**src/rtl/spi_mem_arbiter.sv**
```systemverilog
// rtl/spi_mem_arbiter.sv - round-robin arbiter and single-byte SPI SRAM sequencer for fetch/data ports
module spi_mem_arbiter #(
    parameter int         CPU_ADDR_W = 8,
    parameter int         SPI_ADDR_W = 16,
    parameter logic [7:0] CMD_READ   = 8'h03,
    parameter logic [7:0] CMD_WRITE  = 8'h02
) (
    input  logic                  clk,
    input  logic                  rst_n,
    input  logic                  f_req,
    input  logic [CPU_ADDR_W-1:0] f_addr,
    output logic                  f_ack,
    output logic [7:0]            f_rdata,
    input  logic                  d_req,
    input  logic                  d_we,
    input  logic [CPU_ADDR_W-1:0] d_addr,
    input  logic [7:0]            d_wdata,
    output logic                  d_ack,
    output logic [7:0]            d_rdata,
    output logic                  busy,
    output logic                  spi_cs_n,
    output logic                  spi_sclk,
    output logic                  spi_mosi,
    input  logic                  spi_miso
);

    localparam int SR_W  = 16 + SPI_ADDR_W;
    localparam int CNT_W = $clog2(2 * SR_W);
    localparam logic [CNT_W-1:0] CNT_LAST = CNT_W'(2 * SR_W - 1);

    typedef enum logic [2:0] {
        IDLE,
        CS_SETUP,
        SHIFT,
        CS_HOLD,
        DONE
    } state_t;

    state_t            state;
    state_t            next_state;
    logic              last_grant;
    logic              grant;
    logic              we_q;
    logic [SR_W-1:0]   sr;
    logic [CNT_W-1:0]  cnt;
    logic [7:0]        rx;

    logic                  sel;
    logic                  sel_we;
    logic [SPI_ADDR_W-1:0] addr_ext;
    logic [SR_W-1:0]       load_word;

    // Port 1 is chosen when it alone requests, or on a tie when port 0 was served last.
    always_comb begin
        sel = 1'b0;
        if (f_req && d_req) begin
            sel = ~last_grant;
        end else if (d_req) begin
            sel = 1'b1;
        end
        sel_we   = sel & d_we;
        addr_ext = '0;
        addr_ext[CPU_ADDR_W-1:0] = sel ? d_addr : f_addr;
        load_word = {sel_we ? CMD_WRITE : CMD_READ, addr_ext, sel_we ? d_wdata : 8'h00};
    end

    always_comb begin
        next_state = state;
        case (state)
            IDLE:     if (f_req || d_req) next_state = CS_SETUP;
            CS_SETUP: next_state = SHIFT;
            SHIFT:    if (cnt == CNT_LAST) next_state = CS_HOLD;
            CS_HOLD:  next_state = DONE;
            DONE:     next_state = IDLE;
            default:  next_state = IDLE;
        endcase
    end

    always_ff @(posedge clk or negedge rst_n) begin
        if (!rst_n) begin
            state <= IDLE;
        end else begin
            state <= next_state;
        end
    end

    always_ff @(posedge clk or negedge rst_n) begin
        if (!rst_n) begin
            last_grant <= 1'b1;
            grant      <= 1'b0;
            we_q       <= 1'b0;
            sr         <= '0;
            cnt        <= '0;
            rx         <= '0;
            f_rdata    <= '0;
            d_rdata    <= '0;
        end else begin
            case (state)
                IDLE: begin
                    if (f_req || d_req) begin
                        grant <= sel;
                        we_q  <= sel_we;
                        sr    <= load_word;
                    end
                end
                CS_SETUP: cnt <= '0;
                SHIFT: begin
                    cnt <= cnt + CNT_W'(1);
                    // Even count is the LO phase: its closing edge raises sclk and samples miso.
                    if (!cnt[0]) begin
                        rx <= {rx[6:0], spi_miso};
                    end else begin
                        sr <= {sr[SR_W-2:0], 1'b0};
                    end
                end
                CS_HOLD: begin
                    if (!grant) begin
                        f_rdata <= rx;
                    end else if (!we_q) begin
                        d_rdata <= rx;
                    end
                end
                DONE: last_grant <= grant;
                default: ;
            endcase
        end
    end

    assign busy     = (state != IDLE);
    assign spi_cs_n = !((state == CS_SETUP) || (state == SHIFT) || (state == CS_HOLD));
    assign spi_sclk = (state == SHIFT) && cnt[0];
    assign spi_mosi = ((state == CS_SETUP) || (state == SHIFT)) ? sr[SR_W-1] : 1'b0;
    assign f_ack    = (state == DONE) && !grant;
    assign d_ack    = (state == DONE) && grant;

endmodule

```
**config.mk**
```make
export PLATFORM = asap7
export DESIGN_NAME = spi_mem_arbiter
export DESIGN_NICKNAME = d
export VERILOG_FILES = /design/src/rtl/spi_mem_arbiter.sv
export SDC_FILE = /design/constraint.sdc
export NUM_CORES = 1
export LEC_CHECK = 0
export ABC_AREA = 1
export BUFFER_PORTS_ARGS = -buffer_cell BUFx2_ASAP7_75t_R
export CAP_MARGIN = 10
export CORE_ASPECT_RATIO = 0.7
export CORE_MARGIN = 0.5
export CORE_UTILIZATION = 53
export CORNER = WC
export CTS_CLUSTER_DIAMETER = 20
export DETAILED_ROUTE_END_ITERATION = 8
export PLACE_DENSITY_LB_ADDON = 0.15
export SETUP_SLACK_MARGIN = 20.0
export SYNTH_ARGS = -nofsm -noshare
export SYNTH_HDL_FRONTEND = slang
export SYNTH_SLANG_ARGS = --single-unit
```
**constraint.sdc**
```tcl
# times in ps, capacitances in fF
create_clock -name clk -period 860 [get_ports clk]
set_input_delay 172 -clock clk [delete_from_list [all_inputs] [get_ports clk]]
set_output_delay 172 -clock clk [all_outputs]
set_load 1 [all_outputs]
```
Word-level counts from Yosys, hierarchy flattened
Index checks and enable logic that the tools add are counted.

word-level totals
  bits of input ports = 30
  logic and storage cells = 55
  register bits = 68
  output and inout bits = 22

cells by class
  reductions and logical operators = 19
  bitwise operators = 5
  muxes and demuxes = 13
  add/sub/neg operators = 1
  equal/unequal tests = 8

operators by type and width
  operator                                       count
  two-way mux 32 bit                             2
  one-hot mux 32 bit (2 select lines)            1
  two-way mux 8 bit                              2
  one-hot mux 3 bit (4 select lines)             1
  one-hot mux 6 bit (2 select lines)             1
  AND reduction 2 bit                            4
  adder 6 x 1 -> 6 bit, second input constant    1
  == test 3 x 2 -> 1 bit, second input constant  2
  == test 6 bit, second input constant           1
  two-way mux 3 bit                              2
  != test 2 bit, second input constant           3
  AND reduction 3 bit                            2
  logical AND 1 bit                              4
  two-way mux 1 bit                              4
  inverter 1 bit                                 4
  nonzero test 2 bit                             2
  == test 3 x 1 -> 1 bit, second input constant  1
  == test 3 bit, second input constant           1
  zero test 3 bit                                1
  logical OR 1 bit                               3
  nonzero test 3 bit                             1
  zero test 1 bit                                2
  bitwise AND 1 bit                              1

Longest topological paths before layout
Gate-level depths: netlist of the first run.

  depth in word-level cells = 6
  mapped depth = 8
  depth with buffers taken out = 6

Worst setup path after synthesis of the first run
Ideal clock, no wire load.

  path type = register to output
  from = register state[0]
  to = output port spi_sclk
  required time = 688.0 ps
  stages on the path, launching flop included = 4
  path buffers = 1
  data arrival time = 305.3 ps
  setup slack = 382.7 ps
  cells stage by stage = DFFASRHQNx1 > NAND2x2 > NOR3x2 > BUFx3

between the ends
  longest elaborated chain between the ends = 2

RTL lines
  item                    RTL line  RTL
  from (decl)             39        state_t state;
  from (signal assigned)  83        state <= next_state;
  == test 3 x 2 -> 1 bit  131       assign spi_sclk = (state == SHIFT) && cnt[0];
  logical AND 1 bit       131
  to (decl)               22        output logic spi_sclk,

No other way between the ends.

Worst setup path in the final report of the first run
  from = register state[1]
  to = output port spi_sclk

The elaborated chain is that of the path after synthesis.

==> flow_metrics.env, run 1 <==
export IMPL_cp_max_fo=32
export IMPL_slew_headroom_pct=14.79
export IMPL_endpoint_kind="output port"
export IMPL_place_hpwl_um=636.7
export IMPL_gp_congestion=0.5238
export IMPL_crit_path_start_kind="register"
export IMPL_cts_resized=0
export IMPL_p_switching_w=0.00003045
export IMPL_irDropWorstVdd_uv=872.5
export IMPL_power_frac_clock_pct=51.3
export IMPL_numCtsBuffers=9
export IMPL_clk_root_buffer_cell="BUFx4"
export IMPL_synthArstFlopShare_pct=100.0
export IMPL_cpMaxStageDelayCell="NOR3x2"
export IMPL_leakage_nw=728.3
export IMPL_clk_path_buf_depth=2
export IMPL_synth_flop_cell="DFFASRHQNx1"
export IMPL_fin_setup_tns_ps=0
export IMPL_insertion_delay_ps=90
export IMPL_crit_required_ps=688
export IMPL_synth_warnings=1
export IMPL_maxSlewViolCount=0
export IMPL_start_util_pct=55.02
export IMPL_numPortBuffers=51
export IMPL_p_int_w=0.00007770
export IMPL_power_frac_comb_pct=7.8
export IMPL_ys_types=30
export IMPL_drt_iter0_drc=102
export IMPL_period_minus_slack_ps=693.3
export IMPL_n_antenna_cell=0
export IMPL_p_seq_share_pct=40.9
export IMPL_fp_dieW_um=13.34
export IMPL_p_total_w=0.0001089
export IMPL_hold_viol=0
export IMPL_die_height_um=9.635
export IMPL_cap_violations=0
export IMPL_fmax_mhz=1442
export IMPL_cp_slowest_stage_delay_ps=141
export IMPL_ys_seq_area_share_pct=45.66
export IMPL_status="complete, no violations"
export IMPL_grt_setup_unrepaired="no"
export IMPL_dr_total_vias=3573
export IMPL_fin_crit_sh_pct=80.62
export IMPL_synth_avg_cell_area_um2=0.1522
export IMPL_setup_viol=0
export IMPL_via_per_inst=6.532
export IMPL_tightest_slew_ps=272.7
export IMPL_grt_pass1_wl_um=1546
export IMPL_ant_nets=0
export IMPL_area_delta_synth_final_pct=15.34
export IMPL_crit_type="register to output port"
export IMPL_h_tree_depth=3
export IMPL_cp_arrival_ps=521
export IMPL_holdBufCountCts=0
export IMPL_ys_seq_elements=68
export IMPL_grt_pass1_vias=3376
export IMPL_io_pins=52
export IMPL_clock_sinks=68
export IMPL_dr_pass1_iters=2
export IMPL_finalNonFillerCells=547
export IMPL_grt_max_degree=40
export IMPL_clkTransAtPathRegs_ps=33
export IMPL_track_usage_pct=9.569
export IMPL_p_sw_share_pct=27.97
export IMPL_cts_tree="done"
export IMPL_avgRoutedWirePerCell_um=1.686
export IMPL_synth_area_um2=56.45
export IMPL_num_rows=31
export IMPL_syn_inst=371
export IMPL_fin_nets=510
export IMPL_coreArea_um2=102.6
export IMPL_layout_common_cells="DFFASRHQNx1, TIEHIx1, BUFx2"
export IMPL_die_area_um2=128.5
export IMPL_dpl_cell_count=531
export IMPL_finalClockSkew_ps=6.373
export IMPL_hold_slack_ps=80.37
export IMPL_nFillCells=533
export IMPL_min_path_type="register to register"
export IMPL_grt_overflow=0
export IMPL_drive_gt1_share_pct=20.00
export IMPL_powerDensity_mw_per_mm2=1672
export IMPL_postCtsSetupBuffers=0
export IMPL_drc_errors=0
export IMPL_wl_um=922
export IMPL_crit_chain="BUFx3, NOR3x2, BUFx2"
==> layout make-up <==
cell class / instances / area, um2 / area share [%]
Inverter: 55 / 2.508 / 3.851
Tie cell: 68 / 2.974 / 4.568
Clock buffer: 16 / 1.939 / 2.978
Timing Repair Buffer: 55 / 4.053 / 6.225
Sequential cell: 68 / 25.78 / 39.59
Tap cell: 62 / 1.808 / 2.777
Multi-Input combinational cell: 223 / 26.05 / 40.01
==> Yosys cell counts (all sizes together) (4+ instances only) <==
cell / n / share of area, %
BUF: 24 / 3.7
OAI22: 4 / 1.0
DFFASRHQN: 68 / 46
AO21: 10 / 1.5
OR4: 14 / 2.5
INV: 55 / 4.4
AOI21: 31 / 6.4
NAND3: 9 / 2.8
NAND2: 32 / 5.1
NOR2: 21 / 3.5
OAI21: 52 / 11
AND2: 10 / 1.5
NOR3: 31 / 9.0
==> final timing paths <==
check	start	to	slack [ps]	cells after the start
worst min-delay path	sr[17]	sr[17]	80	1
worst max-delay path	state[1]	spi_sclk	167	3
worst min register to register	sr[17]	sr[17]	80	1
max in group asynchronous	rst_n	sr[28]	593	2
min in group asynchronous	rst_n	f_rdata[4]	95	1
worst max register to register	state[1]	sr[11]	264	6
==> cells by family (layout without fill, tap and decap cells) <==
family | Yosys count | in the layout | share of synthesized area [%]
buffers and inverters | 79 | 126 | 8.110
flip-flops | 68 | 68 | 45.66
other | 1 | 68 | 0.07748
AND/OR/NAND/NOR | 120 | 120 | 24.90
AO/OA/AOI/OAI | 100 | 100 | 20.40
XOR/XNOR | 3 | 3 | 0.8523
==> routing by layer <==
layer	routed length, um	part of all wire [%]	track usage (%)	vias up
M1	-	-	-	1358
M2	382	41	22.69	2025
M3	452	49	18.64	153
M4	67	7.3	3.310	37
M5	20	2.2	2.402	0
M6	0	0	0	0
M7	0	0	0	-
==> registers in the layout, indices dropped and copies added, names as in the netlist <==
signal,count
we_q,1
last_grant,1
sr,32
state,3
f_rdata,8
grant,1
rx,8
cnt,6
d_rdata,8
==> critical path, delay by kind of cell, from the launching register on <==
family | cells | cell delay, ps
DFF | 1 | 110
buffers and inverters | 2 | 174
and+or+nand+nor | 1 | 141
==> through the flow <==
| stage | area [um2] | setup WS [ps] | util (%) |
|---|---|---|---|
| 2_1_floorplan | 59.38 | 382.7 | - |
| 3_3_place_gp | 63.18 | 259.8 | 61.57 |
| 3_5_place_dp | 63.18 | 245.6 | 61.57 |
| 4_1_cts | 65.11 | 164.6 | 63.46 |
| 5_1_grt | 65.11 | 143.3 | 63.46 |
| 6_report | 65.11 | 166.7 | 63.46 |
==> power by group through the flow <==
| stage | clock network [W] | registers (W) | logic (W) |
|---|---|---|---|
| floorplan | 0 | 0.0000456 | 0.00000472 |
| global placement | 0 | 0.0000458 | 0.00000830 |
| detailed placement | 0 | 0.0000458 | 0.00000840 |
| CTS | 0.0000565 | 0.0000446 | 0.00000843 |
| global route | 0.0000590 | 0.0000446 | 0.00000903 |
| finish | 0.0000559 | 0.0000446 | 0.00000845 |
Note: power is estimated with default switching activity, not from simulation.
==> run 2, diff against run 1 <==
==> constraint.sdc (replaced) <==
# times in ps, capacitances in fF
create_clock -name clk -period 573 [get_ports clk]
set_input_delay 114.6 -clock clk [delete_from_list [all_inputs] [get_ports clk]]
set_output_delay 114.6 -clock clk [all_outputs]
set_load 1 [all_outputs]
==> flow_metrics.env, run 2 (synthesis gave the netlist of run 1 again) <==
export IMPL_largest_register="sr"
export IMPL_coreArea_um2=102.6
export IMPL_n_antenna_cell=0
export IMPL_avgRoutedWirePerCell_um=1.690
export IMPL_gp_congestion=0.5245
export IMPL_irDropWorstVdd_uv=1305
export IMPL_drt_iter0_drc=66
export IMPL_drc_errors=0
export IMPL_crit_path_start_kind="register"
export IMPL_hold_viol=0
export IMPL_die_height_um=9.635
export IMPL_cts_tree="done"
export IMPL_track_usage_pct=9.693
export IMPL_via_per_inst=6.589
export IMPL_dr_total_vias=3657
export IMPL_clk_root_buffer_cell="BUFx4"
export IMPL_place_hpwl_um=664.1
export IMPL_leakage_nw=740.7
export IMPL_crit_type="register to output port"
export IMPL_layout_common_cells="DFFASRHQNx1, TIEHIx1, BUFx2"
export IMPL_h_tree_depth=3
export IMPL_hold_slack_ps=52.71
export IMPL_clock_sinks=68
export IMPL_cp_max_fo=13
export IMPL_dpl_instance_area_um2=63.63
export IMPL_min_path_type="primary input to register"
export IMPL_num_rows=31
export IMPL_setup_viol=0
export IMPL_die_area_um2=128.5
export IMPL_cpMaxStageDelayCell="DFFASRHQNx1"
export IMPL_io_pins=52
export IMPL_p_int_w=0.0001109
export IMPL_power_frac_clock_pct=51.0
export IMPL_grt_setup_unrepaired="no"
export IMPL_cp_arrival_ps=416
export IMPL_power_frac_comb_pct=7.8
export IMPL_endpoint_kind="output port"
export IMPL_clk_path_buf_depth=2
export IMPL_p_switching_w=0.00004994
export IMPL_p_seq_share_pct=41.3
export IMPL_fin_area_um2=65.64
export IMPL_p_sw_share_pct=30.90
export IMPL_grt_max_degree=47
export IMPL_holdBufCountCts=0
export IMPL_cp_slowest_stage_delay_ps=137
export IMPL_grt_overflow=0
export IMPL_period_minus_slack_ps=530.6
export IMPL_wl_um=938
export IMPL_fin_setup_tns_ps=0
export IMPL_crit_required_ps=458
export IMPL_numCtsBuffers=9
export IMPL_start_util_pct=55.02
export IMPL_area_delta_synth_final_pct=16.27
export IMPL_powerDensity_mw_per_mm2=2462
export IMPL_rrSetupSlack_ps=97
export IMPL_cap_violations=0
export IMPL_finalClockSkew_ps=6.178
export IMPL_numPortBuffers=51
export IMPL_fin_nets=518
export IMPL_slew_headroom_pct=19.23
export IMPL_dpl_cell_count=537
export IMPL_drive_gt1_share_pct=21.30
export IMPL_fin_crit_sh_pct=92.60
export IMPL_insertion_delay_ps=91
export IMPL_crit_chain="NAND2x2, NOR3x2, BUFx2"
export IMPL_dr_pass1_iters=3
export IMPL_maxSlewViolCount=0
export IMPL_ant_nets=0
export IMPL_tightest_slew_ps=258.5
export IMPL_p_total_w=0.0001616
export IMPL_grt_pass1_wl_um=1581
export IMPL_status="complete, no violations"
export IMPL_grt_pass1_vias=3505
export IMPL_fp_dieW_um=13.34
export IMPL_finalNonFillerCells=555
export IMPL_fmax_mhz=1885
export IMPL_clkTransAtPathRegs_ps=36
export IMPL_largest_register_ffs=32
==> run 2: metrics by stage <==
stage / setup WS [ps] / utilization, %
2_1_floorplan: 153.1 / -
3_3_place_gp: 103.8 / 62.02
3_5_place_dp: 94.58 / 62.02
4_1_cts: 34.80 / 63.83
5_1_grt: 22.86 / 63.98
6_report: 42.41 / 63.98
==> run 2: timing repair <==
| item | in CTS | in global routing |
|---|---|---|
| resized for setup | 0 | 0 |
| endpoints found under the setup margin | 0 | 1 |
| setup buffers | 0 | 2 |
==> run 2: worst paths after layout <==
path,startpoint,end,cells after the start
max,state[0],spi_sclk,3
min,spi_miso,rx[0],2
max reg2reg,state[0],rx[0],5
min reg2reg,sr[19],sr[19],1
max in group asynchronous,rst_n,we_q,2
min in group asynchronous,rst_n,sr[20],1
==> run 2: worst max-delay path, delay by kind of cell (launching register included) <==
kind	cells	cell delay, ps
AND/OR/NAND/NOR	2	121
flip-flops	1	137
buffers and inverters	1	60
==> run 2: final cells by class <==
| class | instances | area [um2] |
|---|---|---|
| flip-flops and latches | 68 | 25.78 |
| inverters | 55 | 2.508 |
| fillers | 563 | 36.96 |
| multi-input cells | 223 | 26.05 |
| tie cells | 68 | 2.974 |
| clock buffers | 12 | 1.531 |
| repair buffers | 63 | 4.651 |
| clock inverters | 4 | 0.3353 |
| well taps | 62 | 1.808 |
==> run 2: power by group through the flow <==
| stage | clock network, W | registers (W) | logic (W) |
|---|---|---|---|
| 4_1_cts | 0.0000837 | 0.0000667 | 0.0000125 |
| 6_report | 0.0000824 | 0.0000667 | 0.0000126 |
| 3_5_place_dp | 0 | 0.0000686 | 0.0000125 |
| 2_1_floorplan | 0 | 0.0000684 | 0.00000681 |
| 5_1_grt | 0.0000865 | 0.0000667 | 0.0000135 |
| 3_3_place_gp | 0 | 0.0000686 | 0.0000124 |
==> run 2: per-layer routing <==
metal	part of all wire, %	up-vias	routed length [um]	GRT usage (%)
M1	-	1374	-	-
M2	41	2053	381	23.72
M3	49	191	458	18.59
M4	8.1	39	76	3.093
M5	2.5	0	23	2.265
M6	0	0	0	0
M7	0	-	0	0
==> run 3, diff against run 2 <==
--- a/config.mk
+++ b/config.mk
@@ -8,7 +8,7 @@
 export ABC_AREA = 1
 export BUFFER_PORTS_ARGS = -buffer_cell BUFx2_ASAP7_75t_R
 export CAP_MARGIN = 10
-export CORE_ASPECT_RATIO = 0.7
+export CORE_ASPECT_RATIO = 2
 export CORE_MARGIN = 0.5
 export CORE_UTILIZATION = 53
 export CORNER = WC
==> flow_metrics.env, run 3 (synthesis gave the netlist of run 1 again) <==
export IMPL_p_seq_share_pct=43.2
export IMPL_dr_total_vias=3551
export IMPL_grt_overflow=0
export IMPL_fin_crit_sh_pct=92.72
export IMPL_track_usage_pct=9.925
export IMPL_clk_path_buf_depth=2
export IMPL_postCtsSetupBuffers=0
export IMPL_clock_sinks=68
export IMPL_power_frac_clock_pct=48.7
export IMPL_tightest_slew_ps=243.7
export IMPL_slew_headroom_pct=23.83
export IMPL_top_layer_used="M5"
export IMPL_holdBufCountCts=0
export IMPL_power_frac_comb_pct=8.0
export IMPL_avgRoutedWirePerCell_um=1.584
export IMPL_crit_type="register to output port"
export IMPL_grt_pass1_wl_um=1625
export IMPL_crit_required_ps=458
export IMPL_io_pins=52
export IMPL_clkTransAtPathRegs_ps=32
export IMPL_p_total_w=0.0001545
export IMPL_wl_m2_um=321
export IMPL_p_int_w=0.0001081
export IMPL_status="complete, no violations"
export IMPL_cap_violations=0
export IMPL_start_util_pct=54.52
export IMPL_fp_dieW_um=8.297
export IMPL_wl_m4_um=64
export IMPL_wl_um=944
export IMPL_die_height_um=15.59
export IMPL_largest_register="sr"
export IMPL_largest_register_ffs=32
export IMPL_dr_pass1_iters=4
export IMPL_drt_iter0_drc=37
export IMPL_fin_setup_tns_ps=0
export IMPL_grt_pass1_vias=3569
export IMPL_endpoint_kind="output port"
export IMPL_setup_viol=0
export IMPL_gp_congestion=0.5253
export IMPL_p_switching_w=0.00004570
export IMPL_clk_root_buffer_cell="BUFx4"
export IMPL_m3WireLength_um=535
export IMPL_area_delta_synth_final_pct=17.90
export IMPL_num_rows=53
export IMPL_hold_viol=0
export IMPL_cts_resized=0
export IMPL_grt_setup_unrepaired="no"
export IMPL_fin_nets=516
export IMPL_insertion_delay_ps=90
export IMPL_irDropWorstVdd_uv=869.8
export IMPL_via_per_inst=5.958
export IMPL_cp_max_fo=6
export IMPL_p_sw_share_pct=29.57
export IMPL_n_antenna_cell=0
export IMPL_coreArea_um2=103.5
export IMPL_h_tree_depth=3
export IMPL_maxSlewViolCount=0
export IMPL_cts_tree="done"
export IMPL_crit_path_start_kind="register"
export IMPL_period_minus_slack_ps=531.3
export IMPL_ant_nets=0
export IMPL_numCtsBuffers=9
export IMPL_cp_arrival_ps=417
export IMPL_layout_common_cells="DFFASRHQNx1, TIEHIx1, BUFx2"
export IMPL_powerDensity_mw_per_mm2=2322
export IMPL_grt_max_degree=53
export IMPL_drive_gt1_share_pct=20.82
export IMPL_die_area_um2=129.4
export IMPL_drc_errors=0
export IMPL_numPortBuffers=51
export IMPL_finalClockSkew_ps=5.691
export IMPL_leakage_nw=732.8
export IMPL_fmax_mhz=1882
export IMPL_min_path_type="primary input to register"
export IMPL_place_hpwl_um=691.4
## run 3: changes by cell type in the layout (fill, tap and decap cells not counted), sizes merged
cell,delta
INV,-3
## run 3: per-layer routing
layer | track usage, % | vias up
M1 | - | 1369
M2 | 20.65 | 1987
M4 | 2.861 | 23
M6 | 0 | 0
M3 | 22.05 | 172
M7 | 0 | -
M5 | 2.722 | 0
## run 3: power groups by stage
| stage | registers, W | logic, W | clock network (W) |
|---|---|---|---|
| floorplan | 0.0000684 | 0.00000681 | 0 |
| global placement | 0.0000687 | 0.0000123 | 0 |
| detailed placement | 0.0000687 | 0.0000124 | 0 |
| CTS | 0.0000668 | 0.0000124 | 0.0000760 |
| global route | 0.0000668 | 0.0000133 | 0.0000795 |
| finish | 0.0000668 | 0.0000124 | 0.0000753 |
## run 3: through the flow
stage | utilization, % | area [um2] | hold WS, ps | setup WS [ps] | instances
final | 64.28 | 66.56 | 56.05 | 41.71 | 596
after global routing | 64.28 | 66.56 | 48.73 | 26.32 | 596
after CTS | 64.28 | 66.56 | 54.88 | 45.08 | 596
after detailed placement | 62.67 | 64.90 | 81.34 | 111.4 | 581
after global placement | 62.67 | 64.90 | 79.88 | 117.4 | 581
after floorplan | - | 59.38 | 71.76 | 153.1 | 438
## run 3: cell type report
class / instances / area (um2)
clock buffer: 14 / 1.589
inverter: 55 / 2.508
sequential: 68 / 25.78
clock inverter: 1 / 0.07290
multi-input combinational: 223 / 26.05
tie: 68 / 2.974
fill: 576 / 36.99
timing repair buffer: 61 / 4.491
tap: 106 / 3.091
## run 3: path summary, 6_finish.rpt
check	slack (ps)	from	end	cells after the start
max	42	state[1]	f_ack	4
min	56	spi_miso	rx[0]	2
max reg2reg	110	state[2]	sr[15]	5
min reg2reg	81	sr[26]	sr[26]	1
max in group asynchronous	350	rst_n	sr[13]	2
min in group asynchronous	66	rst_n	sr[29]	1
## run 3: critical path, stage by stage, from the launching register on
cell	delay [ps]
DFFASRHQNx1	145
INVx1	42
OR3x1	70
NOR2x1	32
BUFx2	37
